--- src/rtl/ir_move_transmitter_pkg.sv ---
// Shared SIRC framing constants and state encoding for the IR move link.
// The rover-side receiver imports the same numbers so both ends agree on timing.
package ir_move_transmitter_pkg;

  localparam int IR_UNIT_CYCLES  = 16200;
  localparam int IR_CARRIER_HALF = 337;
  localparam int IR_FRAME_UNITS  = 75;
  localparam int IR_REPEATS      = 3;

  localparam int IR_HEADER_UNITS = 4;
  localparam int IR_GAP_UNITS    = 1;
  localparam int IR_ONE_UNITS    = 2;
  localparam int IR_ZERO_UNITS   = 1;
  localparam int IR_NUM_BITS     = 12;

  typedef enum logic [2:0] {
    ST_IDLE   = 3'd0,
    ST_HEADER = 3'd1,
    ST_GAP    = 3'd2,
    ST_BIT    = 3'd3,
    ST_PAD    = 3'd4,
    ST_DONE   = 3'd5
  } ir_state_t;

  // Unit down-counter load value for a data mark (terminal count is zero).
  function automatic logic [1:0] mark_units_last(input logic b);
    return b ? 2'(IR_ONE_UNITS - 1) : 2'(IR_ZERO_UNITS - 1);
  endfunction

endpackage

--- src/rtl/ir_move_transmitter_carrier_gen.sv ---
// ~40 kHz carrier: half-period down-counter that toggles on terminal count.
// A restart forces the phase high so every mark begins with a full high half.
module ir_carrier_gen #(
  parameter int HALF = 337
) (
  input  logic clock,
  input  logic reset,
  input  logic restart,
  output logic carrier
);

  localparam int CW = $clog2(HALF + 1);
  localparam logic [CW-1:0] HALF_LAST = CW'(HALF - 1);

  logic [CW-1:0] half_cnt;

  always_ff @(posedge clock or negedge reset) begin
    if (!reset) begin
      half_cnt <= '0;
      carrier  <= 1'b0;
    end else if (restart) begin
      half_cnt <= HALF_LAST;
      carrier  <= 1'b1;
    end else if (half_cnt == '0) begin
      half_cnt <= HALF_LAST;
      carrier  <= ~carrier;
    end else begin
      half_cnt <= half_cnt - 1'b1;
    end
  end

endmodule

--- src/rtl/ir_move_transmitter.sv ---
// Serialises a 12-bit move command into repeated SIRC-style IR frames.
//
//   state  | meaning
//   IDLE   | waiting for transmit, busy low
//   HEADER | 4-unit mark opening each frame
//   GAP    | 1-unit space before each data bit
//   BIT    | data mark, 1 unit for 0 / 2 units for 1, LSB first
//   PAD    | space until the frame reaches FRAME_UNITS
//   DONE   | one-cycle done pulse, then IDLE
module ir_move_transmitter
  import ir_move_transmitter_pkg::*;
#(
  parameter int UNIT_CYCLES  = IR_UNIT_CYCLES,
  parameter int CARRIER_HALF = IR_CARRIER_HALF,
  parameter int FRAME_UNITS  = IR_FRAME_UNITS,
  parameter int REPEATS      = IR_REPEATS
) (
  input  logic        clock,
  input  logic        reset,
  input  logic        transmit,
  input  logic [11:0] command,
  output logic        ir_out,
  output logic        ir_envelope,
  output logic        busy,
  output logic        done
);

  localparam logic [14:0] UNIT_LAST   = 15'(UNIT_CYCLES - 1);
  localparam logic [6:0]  FRAME_LAST  = 7'(FRAME_UNITS - 1);
  localparam logic [2:0]  REP_LAST    = 3'(REPEATS - 1);
  localparam logic [3:0]  BIT_LAST    = 4'(IR_NUM_BITS - 1);
  localparam logic [1:0]  HEADER_LAST = 2'(IR_HEADER_UNITS - 1);
  localparam logic [1:0]  GAP_LAST    = 2'(IR_GAP_UNITS - 1);

  ir_state_t   state;
  logic [14:0] cycle_cnt;
  logic [6:0]  frame_units;
  logic [3:0]  bit_idx;
  logic [2:0]  repeat_cnt;
  logic [1:0]  unit_cnt;
  logic [11:0] shreg;
  logic        carrier;

  logic start;
  logic unit_tick;
  logic unit_end;
  logic pad_end;
  logic more_frames;
  logic restart;

  always_comb begin
    start       = (state == ST_IDLE) && transmit;
    unit_tick   = (state inside {ST_HEADER, ST_GAP, ST_BIT, ST_PAD}) && (cycle_cnt == '0);
    unit_end    = unit_tick && (unit_cnt == '0);
    pad_end     = unit_tick && (state == ST_PAD) && (frame_units == FRAME_LAST);
    more_frames = (repeat_cnt != REP_LAST);
    // Carrier phase restarts on the edge that begins each mark.
    restart     = start || (unit_end && (state == ST_GAP)) || (pad_end && more_frames);
  end

  always_ff @(posedge clock or negedge reset) begin
    if (!reset) begin
      cycle_cnt <= '0;
    end else if (start) begin
      cycle_cnt <= UNIT_LAST;
    end else if (state inside {ST_HEADER, ST_GAP, ST_BIT, ST_PAD}) begin
      cycle_cnt <= (cycle_cnt == '0) ? UNIT_LAST : cycle_cnt - 1'b1;
    end else begin
      cycle_cnt <= '0;
    end
  end

  // Units elapsed since the current frame's header began.
  always_ff @(posedge clock or negedge reset) begin
    if (!reset) begin
      frame_units <= '0;
    end else if (start || pad_end) begin
      frame_units <= '0;
    end else if (unit_tick) begin
      frame_units <= frame_units + 1'b1;
    end
  end

  always_ff @(posedge clock or negedge reset) begin
    if (!reset) begin
      state       <= ST_IDLE;
      unit_cnt    <= '0;
      bit_idx     <= '0;
      repeat_cnt  <= '0;
      shreg       <= '0;
      ir_envelope <= 1'b0;
      busy        <= 1'b0;
      done        <= 1'b0;
    end else begin
      done <= 1'b0;
      case (state)
        ST_IDLE: begin
          if (transmit) begin
            shreg       <= command;
            repeat_cnt  <= '0;
            bit_idx     <= '0;
            unit_cnt    <= HEADER_LAST;
            state       <= ST_HEADER;
            busy        <= 1'b1;
            ir_envelope <= 1'b1;
          end
        end
        ST_HEADER: begin
          if (unit_end) begin
            state       <= ST_GAP;
            unit_cnt    <= GAP_LAST;
            ir_envelope <= 1'b0;
          end else if (unit_tick) begin
            unit_cnt <= unit_cnt - 1'b1;
          end
        end
        ST_GAP: begin
          if (unit_end) begin
            state       <= ST_BIT;
            unit_cnt    <= mark_units_last(shreg[0]);
            ir_envelope <= 1'b1;
          end else if (unit_tick) begin
            unit_cnt <= unit_cnt - 1'b1;
          end
        end
        ST_BIT: begin
          if (unit_end) begin
            // Rotating rather than shifting leaves the command intact after 12 bits.
            shreg       <= {shreg[0], shreg[11:1]};
            ir_envelope <= 1'b0;
            if (bit_idx == BIT_LAST) begin
              bit_idx <= '0;
              state   <= ST_PAD;
            end else begin
              bit_idx  <= bit_idx + 1'b1;
              unit_cnt <= GAP_LAST;
              state    <= ST_GAP;
            end
          end else if (unit_tick) begin
            unit_cnt <= unit_cnt - 1'b1;
          end
        end
        ST_PAD: begin
          if (pad_end) begin
            if (more_frames) begin
              repeat_cnt  <= repeat_cnt + 1'b1;
              unit_cnt    <= HEADER_LAST;
              state       <= ST_HEADER;
              ir_envelope <= 1'b1;
            end else begin
              state <= ST_DONE;
              busy  <= 1'b0;
              done  <= 1'b1;
            end
          end
        end
        ST_DONE: begin
          state <= ST_IDLE;
        end
        default: begin
          state <= ST_IDLE;
        end
      endcase
    end
  end

  ir_carrier_gen #(
    .HALF(CARRIER_HALF)
  ) u_carrier (
    .clock  (clock),
    .reset  (reset),
    .restart(restart),
    .carrier(carrier)
  );

  assign ir_out = ir_envelope & carrier;

endmodule
--- config.mk ---
export PLATFORM = ihp-sg13g2
export DESIGN_NAME = ir_move_transmitter
export DESIGN_NICKNAME = d
export VERILOG_FILES = /design/src/rtl/ir_move_transmitter_pkg.sv /design/src/rtl/ir_move_transmitter_carrier_gen.sv /design/src/rtl/ir_move_transmitter.sv
export SDC_FILE = /design/constraint.sdc
export NUM_CORES = 1
export LEC_CHECK = 0
export ABC_CLOCK_PERIOD_IN_PS = 1900
export BUFFER_PORTS_ARGS = -buffer_cell sg13g2_buf_2
export CORE_MARGIN = 20
export CORE_UTILIZATION = 35
export DETAILED_ROUTE_END_ITERATION = 8
export HOLD_SLACK_MARGIN = 0.12
export SYNTH_ARGS = -nofsm -noshare
export SYNTH_HDL_FRONTEND = slang
export SYNTH_SLANG_ARGS = --single-unit
--- constraint.sdc ---
create_clock -name clock -period 1.9 [get_ports clock]
set_input_delay 0.19 -clock clock [delete_from_list [all_inputs] [get_ports clock]]
set_output_delay 0.19 -clock clock [all_outputs]
set_load 0.005 [all_outputs]
==> summary.txt, run 1 <==
Post-synth top area share: 0.518
CP arrival: 1760 ps
Clk sinks: 59
Final ANT Viol Nets: 0
Total Wirelength: 9150 um
Nets: 374
Post-DP HPWL: 6810 um
Crit path kind: reg2reg
Die Area: 27,700 sq um
Clock Pin Slew Worst Setup and Hold Paths: 30 ps
CP Launch Type: flop
CTS max path bufs: 2
FF+latch count, synth: 59
CP max FO: 7
Synthesized net count: 318
Drt wl/cell: 25.3 um
Initial DRC count: 113
Path depth of the worst reg2reg path: 7
Root buffer selected by CTS: buf_4
Metal4 layer wire length in the routed design: 278 um
# placed instances: 334
Setup Fix Bufs, Post-CTS: 0
Row count: 32
Hold Path Origin: command[6]
Grt ovf: 0
Hold depth: 3
Lkg Pwr: 0.590 uW
Fin. Hold Viols: 0
Die W: 166 um
Class of the worst hold path: in2reg
Worst slew margin: 0.859
Clock Skews: 8.14 ps
Largest area contributor in the netlist: dfrbpq_1
Routed length on Metal2: 4680 um
Well Taps: 0
Clk Latency, worst-skew pair: 330 ps
CTS buffer count: 17
Register-to-register setup slack: 350 ps
Synthesized area: 5580 sq um
Worst Hold End: shreg[6]
Share of cells above drive strength 1: 0.124
Max-fanout violation count: 1
DRT Pass-1 Iters: 4
Sequential fraction of the synthesis area: 0.518
Syn avg cell area: 18.4 sq um
Reg2reg start: cycle_cnt[8]
Worst EP required: 2110 ps
Status: finished with violations
Io pins: 19
Diodes inserted: 0
Setup-failing EPs final: 0
Top post-synthesis cells by area: dfrbpq_1 (52%), mux2_1 (8.4%), o21ai_1 (4.9%)
YS warnings: 1
Non-Filler Instances: 362
Total number of vias: 2,397
GRT Overall Usage: 0.0469
VDD IR max: 8.72 mV
Ys flop type: dfrbpq_1
Max-cap violations: 0
Critical Path End Type: flop
Cell area after layout: 6330 sq um
Routed wire length on Metal3: 4200 um
DRC Markers: 0
Layout area overhead: 13.3%
Worst r2r dst: repeat_cnt[2]
Worst slew pin tran: 353 ps
Antenna violations before repair: 0
Pwr dens: 462 nW/um^2
Hold-fix buffers, CTS: 1
Setup TNS: 0 ps
Initial core utilization: 0.367
GPL Wtd Cong: 0.511
Vias in the first global route: 2,504
Via/cell ratio: 6.62
Fin crit share: 0.816
Max-slew violations: 0
Fmax: 645 MHz
CTS H-tree depth: 4
Failing checks: max-fanout violations
Final worst path period need: 1550 ps
Area after DPL: 5810 sq um
Die height: 166 um
First-pass GRT wire length: 15,000 um
Post-synth cell types: 33
CTS tree: done
Synth Instances: 303
PortBufs: 18
RSZ-0062 raised after global routing: no
Largest net degree at the start of global routing: 17
Core Region: 15,200 sq um
Post-CTS Resized: 0
## metrics by stage
stage / hold WS (ps) / setup slack, ps / util / power (uW)
floorplan: 269 / 657 / - / 1890
global placement: 285 / 382 / 0.382 / 1940
detailed placement: 296 / 367 / 0.382 / 1940
CTS: 127 / 343 / 0.411 / 2940
global route: 122 / 172 / 0.416 / 3030
finish: 147 / 350 / 0.416 / 2930
## worst max-delay path, stage by stage (launching register included)
cell      delay, ps
dfrbpq_1        220
nor4_2          170
nand3_1         190
buf_1           180
buf_1           150
nor4_2          230
nand3_1         140
mux2_1          140
## routing by layer
layer,part of all wire,global-route usage
Metal5,0,0
Metal4,0.030,0.00178
Metal3,0.46,0.0793
Metal2,0.51,0.110
## power by group
| part | switching [uW] | internal, uW |
|---|---|---|
| combinational | 62.0 | 81.4 |
| sequential | 43.6 | 1750 |
| clock | 352 | 640 |
| total | 458 | 2470 |
## cells by family after synthesis
group / synth area share
AOI/OAI and AO/OA: 0.0913
xor gates and xnor gates: 0.0416
buffers and inverters: 0.0357
DFF: 0.518
muxes: 0.0845
and+or+nand+nor: 0.229
## Yosys cell counts, drive strengths merged (3+ instances only)
cell,count
nand2,9
or4,5
o21ai,30
a21oi,12
mux2,26
xnor2,10
a21o,5
or3,4
nor3,23
nor4,15
xor2,6
nand3b,6
nor2b,10
nand3,9
and2,6
inv,15
nand4,12
dfrbpq,59
or2,7
buf,12
a221oi,3
nor2,12
## placed cells by master, fill, tap and decap left out, types with 3 or more instances in the layout
master         synthesis  routed
buf_8                  0      16
nand2_1                8       8
a21oi_1               12      12
nor4_1                10      10
nand3_1                9       9
xor2_1                 6       6
or3_1                  4       4
nor2_1                11      11
a21o_1                 5       5
inv_1                 15      20
buf_2                  1      18
and2_1                 6       6
mux2_1                26      26
xnor2_1               10      10
dlygate4sd3_1          0       6
nor3_1                21      21
or4_1                  5       5
nor2b_1               10      10
a221oi_1               3       3
nand3b_1               6       6
buf_1                  7      25
nand4_1               12      12
or2_1                  6       6
dfrbpq_1              59      59
o21ai_1               30      30
nor4_2                 5       5
## area by class of cell
| class | instances | area (sq um) |
|---|---|---|
| Clock buffer | 17 | 392 |
| Clock inverter | 5 | 27.2 |
| Fill cell | 919 | 8880 |
| Inverter | 15 | 81.6 |
| Multi-Input combinational cell | 217 | 2490 |
| Sequential cell | 59 | 2890 |
| Timing Repair Buffer | 49 | 443 |
## worst max-delay path by stage
stage	startpoint	slack [ps]	end
floorplan	cycle_cnt[0]	660	unit_cnt[0]
global placement	cycle_cnt[8]	380	repeat_cnt[2]
detailed placement	cycle_cnt[8]	370	repeat_cnt[2]
CTS	cycle_cnt[8]	340	repeat_cnt[2]
global route	cycle_cnt[0]	170	frame_units[3]
finish	cycle_cnt[8]	350	repeat_cnt[2]
## state kept, by name (all words and copies together) (netlist names)
signal / count
cycle_cnt: 15
done: 1
u_carrier.carrier: 1
ir_envelope: 1
state: 3
bit_idx: 4
frame_units: 7
repeat_cnt: 3
unit_cnt: 2
busy: 1
shreg: 12
u_carrier.half_cnt: 9
No activity file was read; power rests on OpenSTA's default activity.
==> run 2, diff against run 1 <==
--- a/config.mk
+++ b/config.mk
@@ -5,7 +5,7 @@
 export SDC_FILE = /design/constraint.sdc
 export NUM_CORES = 1
 export LEC_CHECK = 0
-export ABC_CLOCK_PERIOD_IN_PS = 1900
+export ABC_CLOCK_PERIOD_IN_PS = 1350
 export BUFFER_PORTS_ARGS = -buffer_cell sg13g2_buf_2
 export CORE_MARGIN = 20
 export CORE_UTILIZATION = 35
==> constraint.sdc (replaced) <==
create_clock -name clock -period 1.35 [get_ports clock]
set_input_delay 0.135 -clock clock [delete_from_list [all_inputs] [get_ports clock]]
set_output_delay 0.135 -clock clock [all_outputs]
set_load 0.005 [all_outputs]
==> run 2 against run 1 <==
Net effect:
- the run still ends with max-fanout violations unresolved
- non-clock buffer count rose by 41
- count of clock-buffer cells in the layout did not move
- wire length rose by 9.1%
- first-iteration DRC count fell by 1.8%
- maximum frequency rose by 20%
==> summary.txt, run 2 (same netlist as run 1, synthesis figures left out) <==
DRT Pass-1 Iters: 5 (+1)
Failing checks: max-fanout violations
Commonest non-fill, non-tap cell in the layout: dfrbpq_1
Max-cap violations: 0 (unchanged)
Drt wl/cell: 24.8 um (-2.0%)
CP Launch Type: flop
Die Area: 27,700 sq um (unchanged)
Area after DPL: 6020 sq um (+3.6%)
Lkg Pwr: 0.564 uW (-4.4%)
Layout area overhead: 21.1%
Worst slew margin: 0.906 (+0.0473)
Io pins: 19 (unchanged)
Biggest register: cycle_cnt
Class of the worst hold path: in2reg
Antenna violations before repair: 0 (unchanged)
Setup-failing EPs final: 0 (unchanged)
Routed wire length on Metal3: 4360 um (+3.9%)
Routed length on Metal2: 5410 um (+16%)
Clock Pin Slew Worst Setup and Hold Paths: 30 ps (about the same)
Share of cells above drive strength 1: 0.159 (+0.0345)
CP max FO: 5 (-2)
Die W: 166 um (unchanged)
Worst EP required: 1550 ps (-560 ps)
Total Wirelength: 9990 um (+9.1%)
Row count: 32 (unchanged)
Max-slew violations: 0 (unchanged)
Setup TNS: 0 ps (unchanged)
Fmax: 772 MHz (+20%)
Fin. Hold Viols: 0 (unchanged)
DRC Markers: 0 (unchanged)
Diodes inserted: 0 (unchanged)
Pwr dens: 612 nW/um^2 (+32%)
Die height: 166 um (unchanged)
First-pass GRT wire length: 16,400 um (+9.4%)
Max-fanout violation count: 1 (unchanged)
CTS tree: done
Commonest non-fill, non-tap cells in the layout: dfrbpq_1 (59), buf_1 (46), o21ai_1 (30)
Clk Latency, worst-skew pair: 330 ps (about the same)
Largest register FFs: 15 (unchanged)
Total number of vias: 2,582 (+7.7%)
Final Util: 0.445 (+0.0286)
Nets: 415 (+11%)
Well Taps: 0 (unchanged)
Via/cell ratio: 6.41 (-3.2%)
Path depth of the worst reg2reg path: 5 (-2)
Final ANT Viol Nets: 0 (unchanged)
Vias in the first global route: 2,720 (+8.6%)
CTS max path bufs: 2 (unchanged)
Clk sinks: 59 (unchanged)
Hold depth: 5 (+2)
Largest net degree at the start of global routing: 17 (unchanged)
CTS buffer count: 17 (unchanged)
PortBufs: 18 (unchanged)
Core Region: 15,200 sq um (unchanged)
Crit path kind: reg2reg
Non-Filler Instances: 403 (+11%)
Worst slew pin tran: 235 ps (-119 ps)
Critical Path End Type: flop
Grt ovf: 0 (unchanged)
Final worst path period need: 1300 ps (-255 ps)
CP arrival: 1500 ps (-260 ps)
Root buffer selected by CTS: buf_4
Metal4 layer wire length in the routed design: 202 um (-27%)
Fin crit share: 0.959 (+0.144)
# placed instances: 360 (+7.8%)
Largest registers: cycle_cnt x15, shreg x12, u_carrier.half_cnt x9
Initial core utilization: 0.367 (unchanged)
GRT Overall Usage: 0.0503 (+0.00335)
Post-DP HPWL: 7260 um (+6.6%)
GPL Wtd Cong: 0.511 (+0.14%)
CTS H-tree depth: 4 (unchanged)
Cell area after layout: 6760 sq um (+6.9%)
Initial DRC count: 111 (-1.8%)
VDD IR max: 17.9 mV (+110%)
Clock Skews: 5.18 ps (-2.96 ps)
Status: finished with violations
==> run 2: path summary, 6_finish.rpt <==
path                                  to          start  slack [ps]
max                          unit_cnt[0]   cycle_cnt[8]          50
min                             state[0]       transmit         140
max reg2reg                  unit_cnt[0]   cycle_cnt[8]          50
min reg2reg                cycle_cnt[14]  cycle_cnt[14]         290
max in group asynchronous  repeat_cnt[2]          reset         480
min in group asynchronous   cycle_cnt[2]          reset         410
==> run 2: per-layer routing <==
metal | GRT usage | up-vias | part of all wire
Metal2 | 0.127 | 1188 | 0.54
Metal4 | 0 | 2 | 0.020
Metal3 | 0.0796 | 49 | 0.44
Metal1 | - | 1343 | -
Metal5 | 0 | - | 0.0012
==> run 2: what timing repair did <==
action,4_1_cts,5_1_grt
setup buffers,0,8
hold buffers,13,0
gates resized for setup,0,11
endpoints found under the setup margin,0,33
hold endpoints to repair,16,0
==> run 2: area by class of cell <==
cell class                      count  area (sq um)
Fill cell                         914          8450
Inverter                           15          81.6
Multi-Input combinational cell    217          2520
Timing Repair Buffer               90           855
Clock inverter                      5          27.2
Clock buffer                       17           392
Sequential cell                    59          2890
==> run 2: through the flow <==
| stage | total power, uW | setup slack, ps | hold WS, ps |
|---|---|---|---|
| after global routing | 4290 | -17.9 | 152 |
| after CTS | 4170 | 0.0324 | 122 |
| final | 4140 | 54.8 | 136 |
| after detailed placement | 2730 | 5.65 | 288 |
| after floorplan | 2650 | 107 | 232 |
| after global placement | 2720 | 30.9 | 285 |
==> run 2: worst max-delay path, cell delays in order, from the launching register on <==
cell and delay, ps:
dfrbpq_1 230, nor4_2 180, and3_2 210, nand4_1 150, a221oi_1 210, mux2_1 200
==> run 2: report_power, final <==
part	internal [uW]	switching [uW]
Combinational	127	89.2
Clock	901	503
Sequential	2460	63.3
